## src/rtl/lcd_panel_rx.sv

```systemverilog
// HD44780-style LCD controller model: receiving end of the parallel LCD bus.
// Captures RS/E/DB through synchronizers, decodes each E falling edge as an
// instruction or a character write, keeps a 2x16 character buffer, and
// enforces a busy window, counting strobes that arrive while busy.
module lcd_panel_rx #(
  parameter int unsigned BUSY_CYC  = 4000,
  parameter int unsigned BUSY_LONG = 164000
) (
  input  logic       clk_i,
  input  logic       rst_n_i,
  input  logic       reg_sel_i,
  input  logic       enable_i,
  input  logic [7:0] lcd_data_i,
  input  logic [4:0] rd_addr_i,
  output logic [7:0] rd_data_o,
  output logic       cmd_valid_o,
  output logic [7:0] cmd_o,
  output logic       char_wr_o,
  output logic [6:0] char_addr_o,
  output logic [7:0] char_o,
  output logic [6:0] cur_addr_o,
  output logic       busy_o,
  output logic       disp_on_o,
  output logic       cursor_on_o,
  output logic       blink_o,
  output logic       incr_o,
  output logic       lines2_o,
  output logic [7:0] viol_cnt_o
);

  localparam int unsigned CW = $clog2(BUSY_LONG + 1);

  typedef enum logic [3:0] {
    INS_NOP,
    INS_CLEAR,
    INS_HOME,
    INS_ENTRY,
    INS_DISP,
    INS_SHIFT,
    INS_FUNC,
    INS_CGRAM,
    INS_DDRAM
  } ins_e;

  // Stage 1/2 are the synchronizer; stage 3 holds the previous E sample and
  // the RS/data that travelled with it.
  logic       e_q1, e_q2, e_q3;
  logic       rs_q1, rs_q2, rs_q3;
  logic [7:0] d_q1, d_q2, d_q3;

  logic [CW-1:0] busy_cnt;
  logic [7:0]    mem [32];

  logic       strobe;
  logic       accept;
  logic       drop;
  logic       long_op;
  logic [4:0] wr_idx;
  ins_e       ins;

  // Next visible DDRAM address, wrapping line 1 <-> line 2 in both directions.
  function automatic logic [6:0] step_addr(input logic [6:0] a, input logic up);
    logic [6:0] r;
    r = a;
    if (up) begin
      case (a)
        7'h0F:   r = 7'h40;
        7'h4F:   r = 7'h00;
        default: r = a + 7'd1;
      endcase
    end else begin
      case (a)
        7'h00:   r = 7'h4F;
        7'h40:   r = 7'h0F;
        default: r = a - 7'd1;
      endcase
    end
    return r;
  endfunction

  // Input synchronizers, RS/data kept in lockstep with E.
  always_ff @(posedge clk_i) begin
    if (!rst_n_i) begin
      e_q1  <= 1'b0;
      e_q2  <= 1'b0;
      e_q3  <= 1'b0;
      rs_q1 <= 1'b0;
      rs_q2 <= 1'b0;
      rs_q3 <= 1'b0;
      d_q1  <= '0;
      d_q2  <= '0;
      d_q3  <= '0;
    end else begin
      e_q1  <= enable_i;
      e_q2  <= e_q1;
      e_q3  <= e_q2;
      rs_q1 <= reg_sel_i;
      rs_q2 <= rs_q1;
      rs_q3 <= rs_q2;
      d_q1  <= lcd_data_i;
      d_q2  <= d_q1;
      d_q3  <= d_q2;
    end
  end

  assign strobe = e_q3 & ~e_q2;
  assign busy_o = (busy_cnt != '0);
  assign accept = strobe & ~busy_o;
  assign drop   = strobe & busy_o;
  assign wr_idx = {cur_addr_o[6], cur_addr_o[3:0]};

  // Instruction class: highest set bit of the captured byte wins.
  always_comb begin
    ins = INS_NOP;
    if      (d_q3[7]) ins = INS_DDRAM;
    else if (d_q3[6]) ins = INS_CGRAM;
    else if (d_q3[5]) ins = INS_FUNC;
    else if (d_q3[4]) ins = INS_SHIFT;
    else if (d_q3[3]) ins = INS_DISP;
    else if (d_q3[2]) ins = INS_ENTRY;
    else if (d_q3[1]) ins = INS_HOME;
    else if (d_q3[0]) ins = INS_CLEAR;
    long_op = ~rs_q3 & ((ins == INS_CLEAR) | (ins == INS_HOME));
  end

  // Controller state: busy window, violations, buffer, address and flags.
  always_ff @(posedge clk_i) begin
    if (!rst_n_i) begin
      busy_cnt    <= '0;
      viol_cnt_o  <= '0;
      cmd_valid_o <= 1'b0;
      cmd_o       <= '0;
      char_wr_o   <= 1'b0;
      char_addr_o <= '0;
      char_o      <= '0;
      cur_addr_o  <= '0;
      disp_on_o   <= 1'b0;
      cursor_on_o <= 1'b0;
      blink_o     <= 1'b0;
      incr_o      <= 1'b1;
      lines2_o    <= 1'b0;
      for (int unsigned i = 0; i < 32; i++) mem[i] <= 8'h20;
    end else begin
      cmd_valid_o <= 1'b0;
      char_wr_o   <= 1'b0;
      if (busy_o) busy_cnt <= busy_cnt - CW'(1);
      if (drop && viol_cnt_o != 8'hFF) viol_cnt_o <= viol_cnt_o + 8'd1;
      if (accept) begin
        busy_cnt <= long_op ? CW'(BUSY_LONG) : CW'(BUSY_CYC);
        if (rs_q3) begin
          mem[wr_idx] <= d_q3;
          char_wr_o   <= 1'b1;
          char_addr_o <= cur_addr_o;
          char_o      <= d_q3;
          cur_addr_o  <= step_addr(cur_addr_o, incr_o);
        end else begin
          cmd_valid_o <= 1'b1;
          cmd_o       <= d_q3;
          case (ins)
            INS_DDRAM: cur_addr_o <= {d_q3[6], 2'b00, d_q3[3:0]};
            INS_FUNC:  lines2_o <= d_q3[3];
            INS_SHIFT: if (!d_q3[3]) cur_addr_o <= step_addr(cur_addr_o, d_q3[2]);
            INS_DISP: begin
              disp_on_o   <= d_q3[2];
              cursor_on_o <= d_q3[1];
              blink_o     <= d_q3[0];
            end
            INS_ENTRY: incr_o <= d_q3[1];
            INS_HOME:  cur_addr_o <= '0;
            INS_CLEAR: begin
              for (int unsigned i = 0; i < 32; i++) mem[i] <= 8'h20;
              cur_addr_o <= '0;
              incr_o     <= 1'b1;
            end
            default: ;
          endcase
        end
      end
    end
  end

  // Registered readback; a same-cycle write is seen one cycle later.
  always_ff @(posedge clk_i) begin
    rd_data_o <= mem[rd_addr_i];
  end

endmodule

```

## config.mk

```make
export PLATFORM = asap7
export DESIGN_NAME = lcd_panel_rx
export DESIGN_NICKNAME = d
export VERILOG_FILES = /design/src/rtl/lcd_panel_rx.sv
export SDC_FILE = /design/constraint.sdc
export NUM_CORES = 1
export LEC_CHECK = 0
export BUFFER_PORTS_ARGS = -buffer_cell BUFx2_ASAP7_75t_R
export CORE_MARGIN = 1.2
export CORE_UTILIZATION = 58
export CORNER = BC
export CTS_BUF_LIST = BUFx8_ASAP7_75t_R
export CTS_CLUSTER_SIZE = 14
export DETAILED_ROUTE_END_ITERATION = 16
export PLACE_DENSITY = 0.85
export REMOVE_ABC_BUFFERS = 1
export SYNTH_ARGS = -nofsm -noshare
export SYNTH_HDL_FRONTEND = slang
export SYNTH_SLANG_ARGS = --single-unit
```

## constraint.sdc

```tcl
# times in ps, capacitances in fF
create_clock -name clk_i -period 400 [get_ports clk_i]
set_input_delay 40 -clock clk_i [delete_from_list [all_inputs] [get_ports clk_i]]
set_output_delay 40 -clock clk_i [all_outputs]
set_load 0.5 [all_outputs]
```

==> qor.txt, run 1 <==
outcome: complete, no violations
final worst path period share: 0.8335
total of max-cap violations: 0
Slew HR: 0.4950
port buffer count: 70
Setup CP Type: flop to flop
top-count cell post-synth: DFFHQNx1
# IOs: 71
Starting Density: 0.5938
Arrival @ worst endpoint: 394 ps
Leak: 194.3 nW
final wirelength: 5.541 mm
final worst slack: 66.59 ps
Detail Placement HPWL: 3.576 mm
largest net degree at the start of global routing: 78
final hold slack: 9.327 ps
M3 wire len: 2.731 mm
post-synth top area cell: DFFHQNx1
Hold WC Path Type: input pin to flop
largest fanout on the critical path: 54
DRC viols: 0
CTS tree: built
total global routing overflow: 0
asr flop ratio synth: 0
Synth cell types: 42
Layout Nets: 2195
total track usage: 0.1115
standard-cell rows: 79
ant diodes: 0
PostCTS Resize Cnt: 0
measured slew at the worst slew-check pin: 161.6 ps
number of synthesized register bits: 357
DR WL M4: 680 µm
die area: 582.9 µm²
vias in the first global route: 16969
predominant post-synthesis flop cell: DFFHQNx1
Core Box Area: 461.9 µm²
share of cells above drive strength 1: 0.3585
register area share after synthesis: 0.3796
die height: 24.14 µm
clock latency on the worst-skew pair: 66 ps
Critical Path End Type: flop
setup TNS: 0 ps
DR iter-0 viols: 458
Max Slew Vio Count: 0
Final ANT Viol Nets: 0
Post-CTS Setup Repair Bufs: 0
wire per inst: 2.341 µm
# setup viols final: 0
top cells by count, synth: 357 x DFFHQNx1, 242 x NOR2x1, 239 x AND2x2, 214 x INVx1, 195 x NAND2x1
Syn Area/Cell: 0.1250 µm²
M2 wire length: 2.010 mm
Worst EP required: 460 ps
Clk pin slew, worst setup/hold paths: 13 ps
vias: 18801
clk sinks: 357
Via density: 7.943
htree depth: 2
Inserted Clock Buffers: 41
Post-Synthesis Cells: 2194
Layout area overhead: 2.998%
Peak Freq: 2999 MHz
Mapped Area: 274.3 µm²
top cell type's share of synthesized area: 0.3796
routability cong.: 0.5657
clk buf depth: 3
minimum clock period: 333.4 ps
synth warn: 1
final hold vios: 0
synth top area cells: DFFHQNx1 38%, NOR2x1 7.7%, AND2x2 7.6%
Peak VDD IR: 4.807 mV
Initial DRT Pass Iterations: 6
Critical Path Source Type: flop
unrepaired setup endpoints after global routing: no
pwr/cell area: 11160 nW/µm²
global-route wire length before repair: 8.667 mm
Worst Skew: 4.859 ps
Place WS: 79.03 ps
Die X: 24.14 µm
CTS root buffer: BUFx8
[placed cells by master, fill, tap and decap left out, types with 3 or more instances in the layout]
master / instances
BUFx8: 56
AO22x1: 8
INVx2: 5
AND2x2: 239
AO21x2: 58
NOR2x1: 242
AND4x2: 5
AND4x1: 20
AND3x1: 38
AND5x2: 25
OR3x1: 76
DFFHQNx1: 357
AO32x1: 6
BUFx2: 89
AOI21x1: 11
NOR3x1: 3
NAND3x1: 6
AND5x1: 6
OAI22x1: 14
OR2x2: 41
AO221x1: 3
AO33x2: 16
AO21x1: 190
AOI211x1: 3
NAND2x1: 195
OR4x1: 4
INVx1: 228
OA211x2: 165
BUFx3: 21
XNOR2x2: 5
OR5x1: 3
OA21x2: 45
OAI21x1: 3
BUFx6f: 7
[final timing paths]
path,startpoint,to,slack (ps),depth (start not counted)
max,busy_cnt[0],mem[23][4],67,6
min,enable_i,e_q1,9,4
max reg2reg,busy_cnt[0],mem[23][4],67,6
min reg2reg,d_q2[6],d_q3[6],32,1
[cell type report]
cell class / instances / area [µm²]
fill: 2234 / 179.4
multi-input combinational: 1443 / 143.7
sequential: 357 / 104.1
timing repair buffer: 119 / 9.900
clock buffer: 56 / 9.798
inverter: 216 / 9.477
tap: 158 / 4.607
clock inverter: 18 / 0.8602
[power by group]
group / leakage [nW] / total [mW] / switching (mW) / internal [mW]
registers: 57.3 / 1.44 / 0.0368 / 1.41
logic: 128 / 0.578 / 0.356 / 0.222
clock network: 8.90 / 1.13 / 0.490 / 0.640
total: 194 / 3.15 / 0.883 / 2.27
[cells by family (layout without fill, tap and decap cells)]
logic type      count (synthesis)  count (layout)  share of synthesized area
buf+inv                       394             409                    0.09633
xor+xnor                        7               7                   0.004094
simple gates                  907             907                     0.3144
compound gates                529             529                     0.2056
flops                         357             357                     0.3796
[registers in the layout (all words and copies together), names as in the netlist, 7 cells and up]
name         flops
char_o           8
d_q2             8
mem            256
cur_addr_o       7
rd_data_o        8
busy_cnt        18
d_q1             8
char_addr_o      7
cmd_o            8
viol_cnt_o       8
d_q3             8
[stage by stage]
| stage | instances | power (mW) | utilization | instance area [µm²] |
|---|---|---|---|---|
| final | 2367 | 3.153 | 0.6116 | 282.5 |
| after global routing | 2367 | 3.216 | 0.6116 | 282.5 |
| after CTS | 2367 | 3.149 | 0.6116 | 282.5 |
| after detailed placement | 2273 | 2.054 | 0.5853 | 270.4 |
| after global placement | 2273 | 2.045 | 0.5853 | 270.4 |
| after floorplan | 2016 | 1.928 | - | 257.3 |
[layer usage]
layer	part of all wire	GRT usage	up-vias
M7	0	0	-
M6	0	0	0
M5	0.021	0.01880	0
M4	0.12	0.02908	107
M3	0.49	0.2296	1200
M2	0.36	0.2645	10230
M1	-	-	7264
[worst max-delay path, cell delays in order (launching register included)]
cell and delay [ps]:
DFFHQNx1 46, AND4x1 55, AND4x2 50, AND3x4 31
AOI21x1 33, BUFx6f 32, AO21x2 37
[repair_timing]
item	4_1_cts	5_1_grt
endpoints found under the setup margin	0	0
hold buffers	20	0
hold endpoints to repair	10	0
Power figures use the tool's default switching activity.
==> run 2, diff against run 1 <==
Clock period 400 ps to 320 ps, I/O delays scaled along.
==> run 2 against run 1 <==
- utilization increased by 0.47 points
- sequential power is 26% higher
- via count rose by 0.66%
- power up 26%
- critical path depth unchanged
- flip-flop and latch count stayed put
- first-iteration DRC count increased by 17%
- fmax grew 9.3%
- highest routed layer is now M6
==> qor.txt, run 2 (synthesized netlist as in run 1, its figures left out) <==
Worst Skew: 5.294 ps
slowest stage cell on the critical path: AND4x2
clock latency on the worst-skew pair: 67 ps
CTS root buffer: BUFx8
Starting Density: 0.5938
global-route wire length before repair: 8.789 mm
clk sinks: 357
final wirelength: 5.663 mm
Worst EP required: 381 ps
htree depth: 2
ant diodes: 0
port buffer count: 70
share of cells above drive strength 1: 0.3656
Reg area: 104.1 µm²
largest net degree at the start of global routing: 132
Arrival @ worst endpoint: 366 ps
standard-cell rows: 79
Slew HR: 0.5300
Top reg by flops: mem
vias: 18926
PostCTS Resize Cnt: 0
# IOs: 71
Core Box Area: 461.9 µm²
clk buf depth: 3
measured slew at the worst slew-check pin: 150.4 ps
CTS tree: built
total track usage: 0.1140
Setup CP Type: flop to flop
die area: 582.9 µm²
Final ANT Viol Nets: 0
Leak: 196.6 nW
commonest non-fill, non-tap cells in the layout: 357 x DFFHQNx1, 242 x NOR2x1, 239 x AND2x2, 227 x INVx1, 195 x NAND2x1
Place WS: 42.56 ps
Filler cells: 2167
outcome: complete, no violations
largest registers: mem: 256 flops, busy_cnt: 18 flops
Critical Path End Type: flop
final hold vios: 0
final worst path period share: 0.9529
die height: 24.14 µm
Peak Freq: 3279 MHz
Initial DRT Pass Iterations: 4
Layout Nets: 2218
most frequent CP cell: AND4x2
Layout area overhead: 3.796%
post-route insts no fill: 2390
number of flip-flops in the largest register: 256
leading cell type in the layout, fill and taps excluded: DFFHQNx1
vias in the first global route: 16987
DR iter-0 viols: 536
Via density: 7.919
largest fanout on the critical path: 131
DRC viols: 0
routability cong.: 0.5662
area of the multi-input gates: 143.7 µm²
Max Slew Vio Count: 0
minimum clock period: 304.9 ps
Inserted Clock Buffers: 42
Hold WC Path Type: input pin to flop
Critical Path Source Type: flop
Post-Place Cells: 2285
final hold slack: 6.368 ps
Worst path max stage delay: 48 ps
wire per inst: 2.369 µm
pwr/cell area: 13960 nW/µm²
# setup viols final: 0
total global routing overflow: 0
final worst slack: 15.07 ps
unrepaired setup endpoints after global routing: no
critical path, cell by cell: AND4x2 -> AND4x2 -> AND3x4 -> AOI21x1 -> BUFx24 -> AO21x2
total of max-cap violations: 0
Detail Placement HPWL: 3.614 mm
Clk pin slew, worst setup/hold paths: 12 ps
r2r setup slk: 15 ps
Die X: 24.14 µm
Peak VDD IR: 5.771 mV
[run 2: repair_timing]
item                                   4_1_cts  5_1_grt
endpoints found under the hold margin       10        0
setup buffers                                0        0
hold buffers                                30        0
setup endpoints to repair                    0        9
[run 2: stage by stage]
stage / instance area (µm²) / setup TNS (ps) / total power, mW / utilization
3_3_place_gp: 271.7 / 0 / 2.576 / 0.5882
6_report: 284.7 / 0 / 3.973 / 0.6163
4_1_cts: 284.7 / 0 / 3.966 / 0.6163
5_1_grt: 284.7 / 0 / 4.056 / 0.6163
2_1_floorplan: 257.3 / -56970 / 2.409 / -
3_5_place_dp: 271.7 / 0 / 2.586 / 0.5882
[run 2: cell type report]
type                       instances  area share
multi-input combinational       1443      0.5049
sequential                       357      0.3657
timing repair buffer             141     0.04205
clock buffer                      56     0.03442
inverter                         216     0.03329
tap                              158     0.01619
clock inverter                    19    0.003432
[run 2: worst paths after layout]
kind                    start           end  cells after the start
hold reg to reg       d_q2[5]       d_q3[5]                      1
setup / recovery  busy_cnt[8]    mem[29][4]                      6
hold / removal        rst_n_i  busy_cnt[15]                      2
setup reg to reg  busy_cnt[8]    mem[29][4]                      6
[run 2: per-layer routing]
layer,global-route usage,wire [µm],vias up
M1,-,-,7310
M2,0.2748,2027,10167
M3,0.2338,2789,1317
M4,0.02409,716,130
M5,0.02159,126,2
M6,0,3,0
M7,0,0,-
[run 2: worst max-delay path, delay by kind of cell (launching register included)]
kind | cells | cell delay, ps
AND/OR/NAND/NOR | 3 | 120
AO/OA/AOI/OAI | 2 | 56
flip-flops | 1 | 48
buffers and inverters | 1 | 31
[run 2: report_power, final]
| group | switching, mW | internal, mW | total [mW] |
|---|---|---|---|
| combinational | 0.452 | 0.296 | 0.748 |
| clock | 0.618 | 0.802 | 1.42 |
| sequential | 0.0451 | 1.76 | 1.81 |
==> run 3, diff against run 2 <==
Settings changed: REMOVE_ABC_BUFFERS 1 to default.
==> run 3 against run 2 <==
- first-iteration DRC count up 4.7%
- cell count is 0.21% lower
- flip-flop and latch count is the same
- critical path depth did not move
- combinational power fell by 1%
- sequential share of layout area is 0.056 points higher
- clock-buffer cell count is 2 lower
- power shrank 1.1%
- cell area decreased by 0.15%
- clock power decreased by 3%
- clock skew decreased by 0.19 ps
- largest power group unchanged
==> qor.txt, run 3 (synthesized netlist as in run 1, its figures left out) <==
DR iter-0 viols: 561
setup TNS: 0 ps
Core Box Area: 461.9 µm²
r2r setup slk: 18 ps
final hold vios: 0
Hold WC Path Type: input pin to flop
total of max-cap violations: 0
standard-cell rows: 79
Hold Path End: incr_o
Worst Min Path Start: rst_n_i
Top reg by flops: mem
Setup CP Type: flop to flop
final wirelength: 5.554 mm
M3 wire len: 2.716 mm
Worst EP required: 382 ps
Clk pin slew, worst setup/hold paths: 13 ps
# setup viols final: 0
Via density: 7.921
CTS tree: built
DRC viols: 0
DR WL M4: 691 µm
minimum clock period: 302.4 ps
share of cells above drive strength 1: 0.3660
largest net degree at the start of global routing: 160
htree depth: 2
total placed instance area: 271.7 µm²
worst reg2reg path endpoint: mem[26][4]
grt M2 use: 0.2685
Slew HR: 0.3681
global-route wire length before repair: 8.617 mm
total track usage: 0.1115
vias: 18892
Layout Nets: 2218
Power Total: 3.928 mW
die area: 582.9 µm²
Finished Cell Area: 284.2 µm²
Leak: 196.2 nW
pwr/cell area: 13820 nW/µm²
unrepaired setup endpoints after global routing: no
Max Slew Vio Count: 0
Layout area overhead: 3.636%
busiest grt layer: M2
measured slew at the worst slew-check pin: 202.2 ps
Arrival @ worst endpoint: 364 ps
Starting Density: 0.5938
Critical Path Source Type: flop
Post-Place Cells: 2285
# IOs: 71
commonest non-fill, non-tap cells in the layout: 357 x DFFHQNx1, 242 x NOR2x1, 239 x AND2x2, 223 x INVx1, 195 x NAND2x1
largest fanout on the critical path: 159
Filler cells: 2248
post-route insts no fill: 2385
GR M4 Demand/Resource: 0.02816
grt M3 use: 0.2258
M2 wire length: 2.021 mm
hold depth: 3
Worst Skew: 5.102 ps
Net Count, Synth: 2211
clk sinks: 357
final worst path period share: 0.9449
number of flip-flops in the largest register: 256
Peak VDD IR: 7.097 mV
ant diodes: 0
Final ANT Viol Nets: 0
leading cell type in the layout, fill and taps excluded: DFFHQNx1
vias in the first global route: 16730
Reg2Reg Launch Point: busy_cnt[8]
wire per inst: 2.329 µm
Reg2Reg Depth: 6
Detail Placement HPWL: 3.537 mm
PostCTS Resize Cnt: 0
CTS root buffer: BUFx8
Peak Freq: 3307 MHz
Critical Path End Type: flop
total global routing overflow: 0
Initial DRT Pass Iterations: 4
outcome: complete, no violations
clk buf depth: 3
Inserted Clock Buffers: 41
Die X: 24.14 µm
routability cong.: 0.5706
clock latency on the worst-skew pair: 66 ps
port buffer count: 70
largest registers: mem: 256 flops, busy_cnt: 18 flops
die height: 24.14 µm
[run 3: cell count changes in the layout (fill, tap and decap cells not counted)]
cell / change
BUFx8: -2
BUFx24: -1
INVx2: -1
INVx3: +2
INVx1: -4
BUFx3: -4
BUFx6f: +6
INVx4: -1
[run 3: where the power goes]
group	switching (mW)	total, mW	internal [mW]	leakage (nW)
Clock	0.610	1.38	0.772	8.63
Combinational	0.445	0.740	0.295	130
Sequential	0.0463	1.81	1.76	57.3
Total	1.10	3.93	2.83	196
[run 3: final cells by class]
| cell class | count | area (µm²) | area share |
|---|---|---|---|
| Clock buffer | 54 | 9.448 | 0.03324 |
| Clock inverter | 15 | 0.8019 | 0.002821 |
| Inverter | 216 | 9.477 | 0.03334 |
| Multi-Input combinational cell | 1443 | 143.7 | 0.5057 |
| Sequential cell | 357 | 104.1 | 0.3663 |
| Tap cell | 158 | 4.607 | 0.01621 |
| Timing Repair Buffer | 142 | 12.06 | 0.04242 |
[run 3: per-layer routing]
layer  vias up  share of wire
M6           0              0
M2       10213           0.36
M4         122           0.12
M7           -              0
M3        1252           0.49
M5           0          0.022
M1        7305              -
[run 3: per-stage QoR]
stage,worst slack (ps),util,hold slack (ps)
6_report,17.63,0.6154,13.61
5_1_grt,24.24,0.6154,9.913
4_1_cts,35.62,0.6147,0.1773
3_5_place_dp,33.15,0.5882,33.07
3_3_place_gp,35.54,0.5882,33.11
2_1_floorplan,84.73,-,32.84
[run 3: how the worst max path moves through the flow]
| stage | startpoint | to | slack, ps | depth (start not counted) |
|---|---|---|---|---|
| floorplan | busy_cnt[16] | mem[11][6] | 85 | 7 |
| global placement | busy_cnt[8] | mem[30][4] | 36 | 6 |
| detailed placement | busy_cnt[8] | mem[31][6] | 33 | 6 |
| CTS | busy_cnt[8] | mem[31][4] | 36 | 6 |
| global route | busy_cnt[8] | mem[0][6] | 24 | 6 |
| finish | busy_cnt[8] | mem[26][4] | 18 | 6 |
[run 3: critical path: stages (launching register included)]
cell	delay, ps
DFFHQNx1	48
AND4x2	40
AND4x2	33
AND3x4	26
AOI21x1	14
BUFx24	26
AO21x2	47
[run 3: timing repair]
action / CTS / global route
setup endpoints to repair: 0 / 6
setup buffers: 0 / 1
hold endpoints to repair: 10 / 3
hold buffers: 27 / 3
